==> src/rtl/rat_io_responder.sv <==
// Board-side responder for the MCU port bus: LED/7-seg/interrupt registers,
// debounced switch and button inputs, and a level interrupt request.
module rat_io_responder #(
  parameter int DB_CYCLES = 500000,
  parameter int N_BTN     = 4
) (
  input  logic             clk,
  input  logic             RESET_N,
  input  logic [7:0]       PORT_ID,
  input  logic [7:0]       OUT_PORT,
  input  logic             IO_STRB,
  output logic [7:0]       IN_PORT,
  output logic             INTV,
  input  logic [7:0]       SWITCHES,
  input  logic [N_BTN-1:0] BUTTONS,
  output logic [7:0]       LEDS,
  output logic [7:0]       SSEG
);

  localparam int NIN = 8 + N_BTN;
  localparam int CW  = $clog2(DB_CYCLES + 1);
  localparam logic [CW-1:0] CNT_LAST = CW'(DB_CYCLES - 1);

  logic [NIN-1:0]   r_sync1;
  logic [NIN-1:0]   r_sync2;
  logic [NIN-1:0]   r_db;
  logic [CW-1:0]    r_cnt [NIN];
  logic [N_BTN-1:0] r_btn_prev;
  logic [N_BTN-1:0] r_pend;
  logic [N_BTN-1:0] r_mask;
  logic [7:0]       r_leds;
  logic [7:0]       r_sseg;
  logic             r_intv;

  logic [N_BTN-1:0] w_btn_db;
  logic [N_BTN-1:0] w_rise;
  logic [N_BTN-1:0] w_ack;
  logic [N_BTN-1:0] w_pend_next;
  logic [N_BTN-1:0] w_mask_next;
  logic             w_wr_leds;
  logic             w_wr_sseg;
  logic             w_wr_mask;
  logic             w_wr_ack;
  logic [7:0]       w_btn8;
  logic [7:0]       w_pend8;
  logic [7:0]       w_mask8;

  // Switches occupy bits [7:0], buttons the bits above them.
  always_ff @(posedge clk or negedge RESET_N) begin
    if (!RESET_N) begin
      r_sync1 <= '0;
      r_sync2 <= '0;
      r_db    <= '0;
      for (int i = 0; i < NIN; i++) r_cnt[i] <= '0;
    end else begin
      r_sync1 <= {BUTTONS, SWITCHES};
      r_sync2 <= r_sync1;
      for (int i = 0; i < NIN; i++) begin
        if (r_sync2[i] == r_db[i]) begin
          r_cnt[i] <= '0;
        end else if (r_cnt[i] == CNT_LAST) begin
          r_db[i]  <= r_sync2[i];
          r_cnt[i] <= '0;
        end else begin
          r_cnt[i] <= r_cnt[i] + 1'b1;
        end
      end
    end
  end

  assign w_btn_db  = r_db[NIN-1:8];
  assign w_wr_leds = IO_STRB && (PORT_ID == 8'h40);
  assign w_wr_sseg = IO_STRB && (PORT_ID == 8'h41);
  assign w_wr_ack  = IO_STRB && (PORT_ID == 8'h42);
  assign w_wr_mask = IO_STRB && (PORT_ID == 8'h43);

  // A new rising edge takes priority over an ack of the same bit.
  assign w_rise      = w_btn_db & ~r_btn_prev;
  assign w_ack       = w_wr_ack ? OUT_PORT[N_BTN-1:0] : '0;
  assign w_pend_next = (r_pend & ~w_ack) | w_rise;
  assign w_mask_next = w_wr_mask ? OUT_PORT[N_BTN-1:0] : r_mask;

  always_ff @(posedge clk or negedge RESET_N) begin
    if (!RESET_N) begin
      r_btn_prev <= '0;
      r_pend     <= '0;
      r_mask     <= '0;
      r_leds     <= '0;
      r_sseg     <= '0;
      r_intv     <= 1'b0;
    end else begin
      r_btn_prev <= w_btn_db;
      r_pend     <= w_pend_next;
      r_mask     <= w_mask_next;
      r_intv     <= |(w_pend_next & w_mask_next);
      if (w_wr_leds) r_leds <= OUT_PORT;
      if (w_wr_sseg) r_sseg <= OUT_PORT;
    end
  end

  always_comb begin
    w_btn8  = '0;
    w_pend8 = '0;
    w_mask8 = '0;
    w_btn8[N_BTN-1:0]  = w_btn_db;
    w_pend8[N_BTN-1:0] = r_pend;
    w_mask8[N_BTN-1:0] = r_mask;
  end

  always_comb begin
    IN_PORT = 8'h00;
    case (PORT_ID)
      8'h20:   IN_PORT = r_db[7:0];
      8'h21:   IN_PORT = w_btn8;
      8'h22:   IN_PORT = w_pend8;
      8'h23:   IN_PORT = w_mask8;
      8'h40:   IN_PORT = r_leds;
      8'h41:   IN_PORT = r_sseg;
      default: IN_PORT = 8'h00;
    endcase
  end

  assign LEDS = r_leds;
  assign SSEG = r_sseg;
  assign INTV = r_intv;

endmodule

==> config.mk <==
export PLATFORM = ihp-sg13g2
export DESIGN_NAME = rat_io_responder
export DESIGN_NICKNAME = d
export VERILOG_FILES = /design/src/rtl/rat_io_responder.sv
export SDC_FILE = /design/constraint.sdc
export NUM_CORES = 1
export LEC_CHECK = 0
export BUFFER_PORTS_ARGS = -buffer_cell sg13g2_buf_2
export CAP_MARGIN = 20
export CORE_ASPECT_RATIO = 1.5
export CORE_UTILIZATION = 35
export DETAILED_ROUTE_END_ITERATION = 10
export PLACE_DENSITY = 0.55
export SETUP_SLACK_MARGIN = 0.15
export SLEW_MARGIN = 30
export SYNTH_ARGS = -nofsm -noshare
export SYNTH_HDL_FRONTEND = slang
export SYNTH_SLANG_ARGS = --single-unit
==> constraint.sdc <==
create_clock -name clk -period 1.8 [get_ports clk]
set_input_delay 0.09 -clock clk [delete_from_list [all_inputs] [get_ports clk]]
set_output_delay 0.09 -clock clk [all_outputs]
set_load 0.005 [all_outputs]
==> ihp-sg13g2_excerpts/config.mk <==
# Some lines of ihp-sg13g2/config.mk
# A value set with ?= is a default, which the design's own settings replace.
export DONT_USE_CELLS += \
sg13g2_lgcp_1 \
sg13g2_sighold \
sg13g2_slgcp_1 \
sg13g2_dfrbp_2
export IO_PLACER_V ?= Metal2
export IO_PLACER_H ?= Metal3
export MIN_ROUTING_LAYER    ?= Metal2
export MAX_ROUTING_LAYER    ?= Metal5
==> ihp-sg13g2_excerpts/tech.lef <==
# Some lines of ihp-sg13g2/lef/sg13g2_tech.lef
LAYER Metal1
  TYPE ROUTING ;
  DIRECTION HORIZONTAL ;
  PITCH 0.42 ;
  WIDTH 0.16 ;
END Metal1
LAYER Metal2
  TYPE ROUTING ;
  DIRECTION VERTICAL ;
  PITCH 0.48 ;
  WIDTH 0.20 ;
END Metal2
LAYER Metal3
  TYPE ROUTING ;
  DIRECTION HORIZONTAL ;
  PITCH 0.42 ;
  WIDTH 0.20 ;
END Metal3
LAYER Metal4
  TYPE ROUTING ;
  DIRECTION VERTICAL ;
  PITCH 0.48 ;
  WIDTH 0.20 ;
END Metal4
LAYER Metal5
  TYPE ROUTING ;
  DIRECTION HORIZONTAL ;
  PITCH 0.42 ;
  WIDTH 0.20 ;
END Metal5
# Some lines of ihp-sg13g2/lef/sg13g2_stdcell.lef
SITE CoreSite
  CLASS CORE ;
  SIZE 0.48 BY 3.78 ;
END CoreSite
==> ihp-sg13g2_excerpts/setRC.tcl <==
# Some lines of ihp-sg13g2/setRC.tcl
# kohm/um and pF/um, for estimates until the routed wires are extracted.
set_layer_rc -layer Metal2 -resistance 2.53519E-03 -capacitance 1.69121E-04
set_layer_rc -layer Metal3 -resistance 1.54329E-03 -capacitance 1.82832E-04
set_layer_rc -layer Metal4 -resistance 6.31424E-04 -capacitance 1.66454E-04
set_layer_rc -layer Metal5 -resistance 6.84051E-04 -capacitance 8.57431E-05
set_wire_rc -signal -resistance 2.07259E-03 -capacitance 1.73072E-04
set_wire_rc -clock -resistance 2.48603E-03 -capacitance 1.44812E-04
==> ihp-sg13g2_excerpts/cells.lib <==
/* An excerpt, not the whole library; the values are those that the flow read. It holds, for a
   selection of cell families, the type with the most instances after synthesis of run 1. It also
   covers part of the worst setup path after synthesis of run 1. Delay tables are given for some
   arcs of that path, cut to the rows and columns near its slews and loads. Where several tables fit
   an arc's edges, the slowest sets its delay; tables that set no delay on this path are left out.
   Other cells, attributes and tables are omitted. */
/* ihp-sg13g2/lib/sg13g2_stdcell_typ_1p20V_25C.lib */
library (sg13g2_stdcell_typ_1p20V_25C) {
  delay_model : table_lookup;
  capacitive_load_unit (1,pf);
  leakage_power_unit : "1pW";
  time_unit : "1ns";
  voltage_unit : "1V";
  nom_temperature : 25;
  nom_voltage : 1.2;
  operating_conditions (sg13g2_stdcell_typ_1p20V_25C) {
    process : 1;
    temperature : 25;
    voltage : 1.2;
  }
  lu_table_template (TIMING_DELAY_7x7ds1) {
    variable_1 : input_net_transition;
    variable_2 : total_output_net_capacitance;
  }
  cell (sg13g2_buf_4) {
    area : 14.5152;
    pin (X) {
      direction : "output";
      function : "A";
      timing () {
        related_pin : "A";
        timing_sense : positive_unate;
        timing_type : combinational;
        cell_fall (TIMING_DELAY_7x7ds1) {
          index_1 ("0.0186, 0.0966");
          index_2 ("0.001, 0.0936");
          values ( \
            "0.0624446, 0.126646", \
            "0.0998451, 0.165055" \
          );
        }
      }
    }
    pin (A) {
      direction : "input";
      capacitance : 0.00370215;
      rise_capacitance : 0.0038592;
      fall_capacitance : 0.00354511;
    }
  }
  cell (sg13g2_dfrbpq_1) {
    area : 48.9888;
    cell_leakage_power : 510.516;
    pin (Q) {
      direction : "output";
      function : "IQ";
      timing () {
        related_pin : "CLK";
        timing_sense : non_unate;
        timing_type : rising_edge;
        cell_rise (TIMING_DELAY_7x7ds1) {
          index_1 ("0.0186, 0.0966");
          index_2 ("0.001, 0.0234");
          values ( \
            "0.156312, 0.221556", \
            "0.193883, 0.259702" \
          );
        }
      }
    }
    pin (CLK) {
      direction : "input";
      capacitance : 0.00276968;
      rise_capacitance : 0.00296935;
      fall_capacitance : 0.00253673;
    }
    pin (D) {
      direction : "input";
      capacitance : 0.00141962;
      rise_capacitance : 0.00140953;
      fall_capacitance : 0.00142972;
    }
    pin (RESET_B) {
      direction : "input";
      capacitance : 0.00508666;
      rise_capacitance : 0.00509659;
      fall_capacitance : 0.00507838;
    }
    ff (IQ,IQN) {
      clear : "RESET_B'";
      clocked_on : "CLK";
      next_state : "D";
    }
  }
  cell (sg13g2_nand2_1) {
    area : 7.2576;
    cell_leakage_power : 81.2456;
    pin (Y) {
      direction : "output";
      function : "!(A*B)";
    }
    pin (A) {
      direction : "input";
      capacitance : 0.00288593;
      rise_capacitance : 0.00292764;
      fall_capacitance : 0.00284422;
    }
    pin (B) {
      direction : "input";
      capacitance : 0.00297812;
      rise_capacitance : 0.00309603;
      fall_capacitance : 0.0028602;
    }
  }
  cell (sg13g2_nand4_1) {
    area : 10.8864;
    pin (Y) {
      direction : "output";
      function : "!(A*B*C*D)";
      timing () {
        related_pin : "B";
        timing_sense : negative_unate;
        timing_type : combinational;
        cell_fall (TIMING_DELAY_7x7ds1) {
          index_1 ("0.0186, 0.0966");
          index_2 ("0.001, 0.0234, 0.039");
          values ( \
            "0.0712232, 0.249198, 0.371532", \
            "0.0971045, 0.281225, 0.404159" \
          );
        }
      }
      timing () {
        related_pin : "D";
        timing_sense : negative_unate;
        timing_type : combinational;
        cell_fall (TIMING_DELAY_7x7ds1) {
          index_1 ("0.174, 0.3294");
          index_2 ("0.001, 0.0234");
          values ( \
            "0.1265, 0.313436", \
            "0.15249, 0.354015" \
          );
        }
      }
    }
    pin (A) {
      direction : "input";
      capacitance : 0.00287103;
      rise_capacitance : 0.00290247;
      fall_capacitance : 0.00283958;
    }
    pin (B) {
      direction : "input";
      capacitance : 0.00301034;
      rise_capacitance : 0.00310698;
      fall_capacitance : 0.00291369;
    }
    pin (C) {
      direction : "input";
      capacitance : 0.00302907;
      rise_capacitance : 0.00313842;
      fall_capacitance : 0.00291972;
    }
    pin (D) {
      direction : "input";
      capacitance : 0.00299934;
      rise_capacitance : 0.00312127;
      fall_capacitance : 0.00287742;
    }
  }
  cell (sg13g2_nor2_1) {
    area : 7.2576;
    cell_leakage_power : 82.9235;
    pin (Y) {
      direction : "output";
      function : "!(A+B)";
    }
    pin (A) {
      direction : "input";
      capacitance : 0.00304068;
      rise_capacitance : 0.00301218;
      fall_capacitance : 0.00306918;
    }
    pin (B) {
      direction : "input";
      capacitance : 0.00291906;
      rise_capacitance : 0.00299277;
      fall_capacitance : 0.00284534;
    }
  }
  cell (sg13g2_nor2_2) {
    area : 10.8864;
    pin (Y) {
      direction : "output";
      function : "!(A+B)";
      timing () {
        related_pin : "B";
        timing_sense : negative_unate;
        timing_type : combinational;
        cell_rise (TIMING_DELAY_7x7ds1) {
          index_1 ("0.0186, 0.0966, 0.174");
          index_2 ("0.001, 0.0234");
          values ( \
            "0.0310609, 0.0993172", \
            "0.0515849, 0.133242", \
            "0.062146, 0.161613" \
          );
        }
      }
    }
    pin (A) {
      direction : "input";
      capacitance : 0.00580332;
      rise_capacitance : 0.0057576;
      fall_capacitance : 0.00584904;
    }
    pin (B) {
      direction : "input";
      capacitance : 0.00560432;
      rise_capacitance : 0.00575112;
      fall_capacitance : 0.00545751;
    }
  }
  cell (sg13g2_xnor2_1) {
    area : 14.5152;
    cell_leakage_power : 194.767;
    pin (Y) {
      direction : "output";
      function : "!(A^B)";
    }
    pin (A) {
      direction : "input";
      capacitance : 0.00562179;
      rise_capacitance : 0.00565498;
      fall_capacitance : 0.0055886;
    }
    pin (B) {
      direction : "input";
      capacitance : 0.00508831;
      rise_capacitance : 0.00510961;
      fall_capacitance : 0.00506701;
    }
  }
  cell (sg13g2_xor2_1) {
    area : 14.5152;
    pin (X) {
      direction : "output";
      function : "(A^B)";
      timing () {
        related_pin : "B";
        timing_sense : positive_unate;
        timing_type : combinational;
        when : "!A";
        cell_fall (TIMING_DELAY_7x7ds1) {
          index_1 ("0.0186, 0.0966, 0.174");
          index_2 ("0.001, 0.0234, 0.039");
          values ( \
            "0.0809645, 0.141876, 0.177067", \
            "0.112178, 0.174534, 0.210026", \
            "0.133433, 0.197358, 0.233275" \
          );
        }
      }
    }
    pin (A) {
      direction : "input";
      capacitance : 0.00574527;
      rise_capacitance : 0.00581365;
      fall_capacitance : 0.00567688;
    }
    pin (B) {
      direction : "input";
      capacitance : 0.00513561;
      rise_capacitance : 0.00521677;
      fall_capacitance : 0.00505445;
    }
  }
}
======== Word level (Yosys, flattened, before mapping) ========
Index checks and enable logic that the tools add are counted.
cells by class
  $add $sub $neg .......................... 12
  eq/ne operators ......................... 32
  mux-type cells .......................... 27
  bitwise operators ....................... 18
  reductions and logical operators ........ 17
operators with widths
  kind                     count
  $mux W19                 24
  $add A19 B1 Y19 const B  12
  $eq A19 B19 Y1 const B   12
  $pmux W8 S6              1
  $eq A8 B6 Y1 const B     4
  $eq A8 B7 Y1 const B     4
  $reduce_and A2 Y1        12
  $and A4 B4 Y4            3
  $eq A1 B1 Y1             12
  $not A1 Y1               12
  $mux W4                  2
  $not A4 Y4               2
  $logic_and A1 B1 Y1      4
  $or A4 B4 Y4             1
  $reduce_or A4 Y1         1
storage, ports and cells
  flip-flop bits (word level) ............. 293
  input bits .............................. 31
  output and inout bits ................... 25
  word-level logic and storage cells ...... 138

======== Longest topological paths before layout ========
Gate-level depths: netlist of run 1.
  word-level depth ........................ 8
  gate-level depth with buffers ........... 8
  mapped depth without buffers ............ 5

======== Worst setup path before layout of run 1 ========
OpenSTA, ideal clock, no wires.
  path type ............................... register to register
  from .................................... register r_cnt[134] in the netlist's numbering
  to ...................................... register r_cnt[150] in the netlist's numbering
  arrival time ............................ 983 ps
  setup slack ............................. 697 ps
  cell stages (with the launch flop) ...... 7
  buffers on the path ..................... 1
  period minus slack after synthesis ...... 1103 ps
  cell sequence ........................... dfrbpq_1 nand4_1 buf_4 nor4_2 nand4_1 xor2_1 nor2_2
on the way
  longest elaborated chain between the ends .. 3
  elaborated cells between the ends (all ways) .. 4
  those cells by class .................... add/sub: 1; eq/ne: 1; mux: 2
ends and longest elaborated chain
  element                                            RTL line  source
  start, declared                                    27        logic [CW-1:0] r_cnt [NIN];
  start signal, assigned by index                    65        r_cnt[i] <= r_cnt[i] + 1'b1;
  $add A19 B1 Y19 or $eq A19 B19 Y1 (tied branches)  65, 61
  $mux W19 (*)                                       61        end else if (r_cnt[i] == CNT_LAST) begin
  $mux W19 (*)                                       59        if (r_sync2[i] == r_db[i]) begin
Every way passes the cells marked *; elsewhere a longest branch is shown, timed or not.
A chain may end at the register's enable or synchronous reset.

======== Worst setup path after layout of run 1 ========
  from .................................... input port PORT_ID[2]
  to ...................................... output port IN_PORT[2]
on the way
  longest elaborated chain between the ends .. 2
  elaborated cells between the ends (all ways) .. 7
  those cells by class .................... eq/ne: 6; mux: 1
ends and longest elaborated chain
  element                                       RTL line  source
  start, declared                               9         input logic [7:0] PORT_ID,
  $eq A8 B7 Y1 or $eq A8 B6 Y1 (tied branches)  112       case (PORT_ID)
  $pmux W8 S6 (*)                               112
  end, declared                                 12        output logic [7:0] IN_PORT,
Marks and branches as above.

======== Use of the excerpt's cells after synthesis of run 1 ========
cells by type
  library cell                   count  area of all instances (um^2)
  dfrbpq_1                       293    14353.7
  nor2_1                         246    1785.4
  xnor2_1                        120    1741.8
  xor2_1                         108    1567.6
  nand2_1                        103    747.5
  nand4_1                        51     555.2
  nor2_2                         5      54.4
  buf_4                          4      58.1
  types not in the excerpt (23)  377    3969.5
  total                          1307   24833.2

======== Cell delays on the worst setup path before layout of run 1 ========
OpenSTA, ideal clock, no wires.
launch
  path type ............................... register to register
  clock arrival at the launching flip-flop .. 0.0000 ns
arc by arc
  library cell  pins      transitions   input transition (ns)  fanout  output load (pF)  arc delay (ns)
  dfrbpq_1      CLK -> Q  rise -> rise  0.0000                 4       0.0144            0.1864
  nand4_1       B -> Y    rise -> fall  0.0687                 1       0.0036            0.1085
  buf_4         A -> X    fall -> fall  0.0857                 6       0.0229            0.1100
  nor4_2        A -> Y    fall -> rise  0.0343                 6       0.0206            0.2342
  nand4_1       D -> Y    rise -> fall  0.2371                 1       0.0050            0.1720
  xor2_1        B -> X    fall -> fall  0.1059                 1       0.0055            0.1272
  nor2_2        B -> Y    fall -> rise  0.0666                 1       0.0014            0.0451
at the end point
  arrival time ............................ 0.9833 ns
  data required time ...................... 1.6798 ns
  setup slack ............................. 0.6966 ns

==> flow_summary.toml, run 1 <==
[place]
post_dp_cell_area_sq_um = 25400
dpl.hpwl_um = 28200
place_congestion = 0.500
portBuffers = 55

[grt]
antenna_found_initial = 0
grt_pass1_wl_um = 61700
grt_util_all_layers_pct = 5.55
grt_max_degree = 9
overflow = 0
grt_pass1_vias = 9736

[sta]
maxSlewHeadroom_pct = 85.7
slew_violations = 0
skew_ns = 0.00390
drv_fanout = 0
finalSetupViolCount = 0
post-route-min-period_ns = 1.47
fmax_mhz = 680
final.setup.tns_ns = 0
fin_crit_sh_pct = 81.6
worst_pin_slew_ns = 0.358
hold_viol = 0
rsz0062_at_grt = "false"
holdWs_ns = 0.0429

[final_layout]
antenna_cells = 0
syn_to_final_growth_pct = 12.5
final_cell_mix = "dfrbpq_1 (293), nor2_1 (246), xnor2_1 (120)"
layout_commonest_cell = "dfrbpq_1"
nFillCells = 4170
drive_above_1_share_pct = 9.86
final_area_sq_um = 27900
nNetsFinal = 1480

[power]
power.leakage_nw = 2770
powerDensity_nw_per_um2 = 545
ir_drop_mv = 11.6

[synth]
yosysWarningCount = 1
synth_compound_area_share_pct = 0.816
synth-simple-area-share_pct = 22.8
synthTopCellsByArea = "dfrbpq_1 (58%), nor2_1 (7.2%), xnor2_1 (7.0%)"
ys_seq_area_share_pct = 57.8
ys_ff_latch = 293
synth_ff_type = "dfrbpq_1"
syn_area_sq_um = 24800
synthMuxAreaShare_pct = 2.34
synth_top_cell_by_area = "dfrbpq_1"
avgSynthCellArea_sq_um = 19.0
synth_comb_area_leader = "simple AND/OR/NAND/NOR gates"
syn_nets = 1338
synth_top_area_share_pct = 57.8
synth_xor_area_share_pct = 13.3
syn_inst = 1307
ys_types = 31

[route]
wl_um = 37700
drt_iter0_drc = 333
antenna_left = 0
wire_per_inst_um = 26.0
viasPerCell = 6.16
drt_pass1_iterations = 4
routed-via-count = 8931
drc = 0

[min_path]
hp-class = "input pin to flop"

[floorplan]
n_tap_cell = 0
core_area_sq_um = 69700
die_width_um = 252
num_rows = 85
die_area_sq_um = 91200
initial_core_util_pct = 35.6
io_pins = 56
die_h_um = 361

[clock_tree]
numCtsBuffers = 46
cts-root-buf = "buf_16"
clkTransAtPathRegs_ns = 0.02
cts_resized = 0
cts_tree = "done"
cts_setup_buffers = 0
h-tree-depth = 3
cts_sinks = 293
clock_path_buffers = 3
cts_hold_buf = 15
insertion_delay_ns = 0.26

[worst_setup_path]
cp.required_ns = 1.71
cp_data_arrival_time_ns = 1.38
slowest_delay_ns = 0.35
slowest_stage = "nor2_2"
crit_fanout = 8
path_cells = "buf_2 > nor3_2 > nand4_1 > nor2_2 > nand2_1 > nand4_1 > buf_2"
worstSetupEndpointType = "output port"
setup.worst_path.class = "input pin to output port"
start_kind = "input pin"

[status]
status = "completed"

[flow_run]
drv_cap = 0
[path summary, 6_finish.rpt]
check / end / from / cells past startpoint / slack (ns)
max in group asynchronous: r_cnt[157] / RESET_N / 4 / 1.00
setup / recovery: IN_PORT[2] / PORT_ID[2] / 7 / 0.33
setup reg to reg: r_cnt[150] / r_cnt[133] / 5 / 0.45
hold / removal: SSEG[6] / OUT_PORT[6] / 2 / 0.04
hold reg to reg: r_sync2[0] / r_sync1[0] / 0 / 0.19
min in group asynchronous: r_db[7] / RESET_N / 1 / 0.12
[per-layer routing]
metal | global-route usage [%] | vias up | wire (um)
Metal4 | 0 | 0 | 160
Metal2 | 13.1 | 4024 | 19900
Metal1 | - | 4856 | -
Metal3 | 9.45 | 51 | 17700
Metal5 | 0 | - | 0
[final cells by class]
cell class,count,area (sq um),area share (%)
sequential,293,14400,51.4
multi-input combinational,916,9740,34.9
clock buffer,50,2250,8.04
timing repair buffer,145,1330,4.75
inverter,47,258,0.923
[where the power goes]
| part | switching [mW] | internal, mW | total (mW) |
|---|---|---|---|
| combinational | 0.204 | 0.130 | 0.334 |
| sequential | 0.0656 | 8.93 | 9.00 |
| clock | 1.91 | 4.00 | 5.90 |
| total | 2.17 | 13.1 | 15.2 |
[flip-flops by register name, summed over array words and instances (netlist names)]
signal      cells
LEDS            8
r_db           12
r_mask          4
SSEG            8
r_sync2        12
r_btn_prev      4
r_pend          4
r_cnt         228
INTV            1
r_sync1        12
[stage by stage]
stage                     power, mW  worst slack [ns]  std cells  utilization, %
after floorplan                9.18             0.697       1307               -
final                          15.2             0.330       1451            40.1
after global placement         9.38             0.401       1386            36.5
after global routing           15.6             0.247       1451            40.1
after detailed placement       9.39             0.353       1386            36.5
after CTS                      15.4             0.350       1451            40.1
[cells by family (layout without fill, tap and decap cells)]
kind of cell           after synthesis  in the layout
XOR/XNOR                           228            228
flip-flops                         293            293
multiplexers                        32             32
AND/OR/NAND/NOR                    636            636
AO/OA/AOI/OAI                       20             20
buffers and inverters               98            242
[worst max-delay path: cells and delay by family]
| family | cells | cell delay [ns] |
|---|---|---|
| buffers and inverters | 2 | 0.14 |
| and+or+nand+nor | 5 | 1.14 |
[synthesized netlist by cell type (10+ instances only)]
master / count
inv_1: 46
nor2b_1: 19
xor2_1: 108
nand2b_1: 22
or2_1: 19
nand4_1: 51
nor2_1: 246
nand3_1: 70
buf_2: 26
nor3_1: 10
nor4_2: 11
nor3_2: 12
nor4_1: 37
nand2_1: 103
xnor2_1: 120
dfrbpq_1: 293
mux2_1: 32
buf_1: 19
a22oi_1: 12
and4_1: 15
Power figures use the tool's default switching activity.
==> inputs of run 2 (changes only) <==
Settings changed: PLACE_DENSITY 0.55 to 0.57.
Clock period 1.8 ns to 1.25 ns, I/O delays scaled along.
==> flow_summary.toml, run 2 (synthesis results as in run 1) <==
[status]
status = "completed"

[floorplan]
die_width_um = 252
die_area_sq_um = 91200
initial_core_util_pct = 35.6
n_tap_cell = 0
core_area_sq_um = 69700
die_h_um = 361
io_pins = 56
num_rows = 85

[worst_setup_path]
timing.rr.end = "r_cnt[187]"
worstReg2RegStart = "r_cnt[178]"
start_kind = "flop"
setup.worst_path.class = "flop to flop"
slowest_delay_ns = 0.19
slowest_stage = "dfrbpq_2"
cp_data_arrival_time_ns = 1.27
crit_fanout = 3
reg2reg_depth = 7
path_cells = "nand4_1 > buf_1 > nor4_2 > buf_2 > nand2_2 > xor2_1 > nor2_1"
worstSetupEndpointType = "flop"
worst-r2r-setup-slack_ns = 0.13
cp.required_ns = 1.39

[clock_tree]
cts_sinks = 293
h-tree-depth = 3
cts-root-buf = "buf_16"
clock_path_buffers = 3
insertion_delay_ns = 0.27
numCtsBuffers = 46
clkTransAtPathRegs_ns = 0.03
cts_tree = "done"

[power]
p_clk_share_pct = 38.7
p_sw_mw = 3.22
combPwrFrac_pct = 2.6
power.leakage_nw = 2650
switching_share_pct = 14.6
ir_drop_mv = 24.5
powerDensity_nw_per_um2 = 730
seqPwrFrac_pct = 58.7
p_int_mw = 18.9

[place]
portBuffers = 55
dpl.hpwl_um = 28700
dp_cells = 1446
place_congestion = 0.503

[grt]
grt_pass1_vias = 9939
grt_pass1_wl_um = 63100
grt_max_degree = 9
antenna_found_initial = 0
overflow = 0
grt_util_all_layers_pct = 5.64

[route]
routed-via-count = 9816
drt_pass1_iterations = 4
wire_per_inst_um = 24.3
viasPerCell = 5.89
drt_iter0_drc = 393
antenna_left = 0
drc = 0
wl_um = 40500

[final_layout]
final_cell_count_no_fill = 1666
largest_register = "r_cnt"
drive_above_1_share_pct = 21.2
final_cell_mix = "nor2_1 (229), buf_1 (219), dfrbpq_1 (205)"
syn_to_final_growth_pct = 22.0
layout_commonest_cell = "nor2_1"
antenna_cells = 0
nFillCells = 4103
largest_register_ffs = 228
nNetsFinal = 1695

[sta]
holdWs_ns = 0.0777
drv_fanout = 0
fmax_mhz = 892
finalSetupViolCount = 0
slew_violations = 0
skew_ns = 0.00764
fin_crit_sh_pct = 89.7
worst_pin_slew_ns = 0.278
hold_viol = 0
rsz0062_at_grt = "true"
post-route-min-period_ns = 1.12
maxSlewHeadroom_pct = 88.9

[flow_run]
drv_cap = 0

[min_path]
hp-class = "input pin to asynchronous set/reset pin"
==> run 2: cell types whose count changed in the layout (fill, tap and decap cells not counted), sizes merged <==
cell / previous run / this run
dlygate4sd3: 15 / 20
buf: 180 / 390
==> run 2: stage by stage <==
step / TNS, ns / setup WS, ns / util, % / instance area (sq um) / power, mW
2_1_floorplan: 0 / 0.182 / - / 24800 / 13.2
3_3_place_gp: 0 / 0.0332 / 37.3 / 26000 / 13.5
3_5_place_dp: -0.00543 / -0.00543 / 37.3 / 26000 / 13.5
4_1_cts: 0 / 0.131 / 41.6 / 29000 / 22.2
5_1_grt: 0 / 0.0456 / 43.5 / 30300 / 22.6
6_report: 0 / 0.129 / 43.5 / 30300 / 22.1
==> run 2: how the worst max path moves through the flow <==
stage	from	end	slack, ns	depth (start not counted)
floorplan	r_cnt[142]	r_cnt[150]	0.18	6
global placement	r_cnt[0]	r_cnt[14]	0.03	5
detailed placement	r_cnt[0]	r_cnt[14]	-0.005	5
CTS	r_cnt[190]	r_cnt[207]	0.13	6
global route	r_cnt[213]	r_cnt[226]	0.05	6
finish	r_cnt[178]	r_cnt[187]	0.13	7
==> run 2: layout make-up <==
type | count | area, sq um | share of cell area, %
timing repair buffer | 360 | 3240 | 10.7
sequential | 293 | 14500 | 47.9
inverter | 47 | 258 | 0.851
clock buffer | 50 | 2250 | 7.42
multi-input combinational | 916 | 10000 | 33.1
==> run 2: per-layer routing <==
| metal | global-route usage (%) | vias to the layer above | wire, um |
|---|---|---|---|
| Metal5 | 0 | - | 0 |
| Metal4 | 0 | 0 | 611 |
| Metal1 | - | 5284 | - |
| Metal2 | 14.0 | 4412 | 22300 |
| Metal3 | 9.05 | 120 | 17600 |
==> run 2: power by group through the flow <==
| stage | Clock (mW) | Sequential (mW) | Combinational, mW |
|---|---|---|---|
| 2_1_floorplan | 0 | 13.0 | 0.195 |
| 3_3_place_gp | 0 | 13.0 | 0.482 |
| 3_5_place_dp | 0 | 13.1 | 0.488 |
| 4_1_cts | 8.69 | 13.0 | 0.547 |
| 5_1_grt | 9.01 | 13.0 | 0.643 |
| 6_report | 8.57 | 13.0 | 0.576 |
==> run 2: worst max-delay path, delay by kind of cell (launching register included) <==
kind          cells  cell delay, ns
xor+xnor          1            0.10
buf+inv           2            0.25
flops             1            0.19
simple gates      4            0.46
==> run 2: timing repair <==
| action | CTS | global route |
|---|---|---|
| cloned | 0 | 0 |
| endpoints found under the hold margin | 31 | 0 |
| gates resized for setup | 42 | 140 |
| pin swaps | 49 | 127 |
| hold buffers | 20 | 0 |
| setup endpoints to repair | 107 | 155 |
| setup buffers | 43 | 107 |
==> inputs of run 3 (changes only) <==
Settings changed: BUFFER_PORTS_ARGS -buffer_cell sg13g2_buf_2 to -buffer_cell sg13g2_buf_4.
==> flow_summary.toml, run 3 (synthesis results as in run 1) <==
[final_layout]
final_area_sq_um = 30300
drive_above_1_share_pct = 21.3
nNetsFinal = 1666
layout_commonest_cell = "nor2_1"
syn_to_final_growth_pct = 22.0
largest_register_ffs = 228
final_cell_mix = "nor2_1 (225), dfrbpq_1 (207), buf_1 (200)"
antenna_cells = 0
largest_register = "r_cnt"

[route]
wl_metal4_um = 444
wl_metal2_um = 22000
wire_per_inst_um = 24.4
viasPerCell = 5.86
drc = 0
wl_um = 39900
routed-via-count = 9590
drt_pass1_iterations = 5
antenna_left = 0
drt_iter0_drc = 394
route.metal3.wl_um = 17500

[grt]
grt_util_all_layers_pct = 5.62
grt_max_degree = 9
grt_pass1_vias = 9761
antenna_found_initial = 0
overflow = 0
grt_pass1_wl_um = 62600

[sta]
rsz0062_at_grt = "true"
fin_crit_sh_pct = 89.0
hold_viol = 0
final.setup.tns_ns = 0
drv_fanout = 0
worst_pin_slew_ns = 0.286
maxSlewHeadroom_pct = 88.6
fmax_mhz = 899
post-route-min-period_ns = 1.11
slew_violations = 0
skew_ns = 0.00565
finalSetupViolCount = 0

[floorplan]
io_pins = 56
die_area_sq_um = 91200
core_area_sq_um = 69700
initial_core_util_pct = 35.6
die_h_um = 361
die_width_um = 252
n_tap_cell = 0
num_rows = 85

[status]
status = "completed"

[clock_tree]
clkTransAtPathRegs_ns = 0.02
cts_tree = "done"
insertion_delay_ns = 0.27
h-tree-depth = 3
numCtsBuffers = 46
cts_sinks = 293
clock_path_buffers = 3
cts-root-buf = "buf_16"

[place]
dpl.hpwl_um = 28300
portBuffers = 55
place_congestion = 0.499
post_dp_cell_area_sq_um = 26300

[worst_setup_path]
worst-r2r-setup-slack_ns = 0.14
cp.required_ns = 1.39
start_kind = "flop"
setup.worst_path.class = "flop to flop"
cp_data_arrival_time_ns = 1.25
worstSetupEndpointType = "flop"
crit_fanout = 5

[power]
powerDensity_nw_per_um2 = 731
power.leakage_nw = 2650
ir_drop_mv = 9.06

[flow_run]
drv_cap = 0

[min_path]
hp-class = "input pin to flop"
==> run 3: per-stage QoR <==
step	total power [mW]	worst slack, ns	hold slack (ns)	cells	utilization, %
floorplan	13.2	0.182	0.0947	1307	-
global placement	13.6	0.0341	0.155	1450	37.7
detailed placement	13.6	0.0160	0.155	1450	37.7
CTS	22.2	0.110	0.0616	1555	42.0
global route	22.7	0.0352	0.0597	1637	43.5
finish	22.1	0.138	0.0912	1637	43.5
==> run 3: cell type report <==
class	count	area, sq um
multi-input cells	916	10100
repair buffers	331	3220
flip-flops and latches	293	14500
inverters	47	258
clock buffers	50	2250
fillers	4093	39400
==> run 3: path summary, 6_finish.rpt <==
| kind | from | to | cells after the start |
|---|---|---|---|
| worst max-delay path | r_cnt[22] | r_cnt[31] | 7 |
| worst min-delay path | IO_STRB | LEDS[6] | 3 |
| worst max register to register | r_cnt[22] | r_cnt[31] | 7 |
| worst min register to register | r_sync1[8] | r_sync2[8] | 0 |
| max in group asynchronous | RESET_N | r_cnt[199] | 4 |
| min in group asynchronous | RESET_N | r_db[6] | 2 |
==> run 3: metal layers <==
metal | track usage [%] | vias up | share of wire (%)
Metal3 | 8.92 | 77 | 44
Metal2 | 14.1 | 4294 | 55
Metal1 | - | 5219 | -
Metal5 | 0 | - | 0
Metal4 | 0 | 0 | 1.1
==> run 3: worst max-delay path: stages (launching register included) <==
cell and delay, ns:
dfrbpq_1 0.20, nand4_1 0.12, buf_2 0.12, buf_1 0.08, nor3_2 0.16, nand3_1 0.13
xor2_1 0.12, nor2_1 0.06
==> run 3: power breakdown <==
group / internal [mW] / switching [mW]
logic: 0.266 / 0.318
registers: 12.9 / 0.0869
clock network: 5.76 / 2.81
total: 18.9 / 3.21
==> run 3: repair_timing <==
item	CTS	global route
setup buffers	35	82
pin swaps	36	115
hold buffers	20	0
endpoints found under the hold margin	32	0
setup endpoints to repair	113	156
resized for setup	26	149
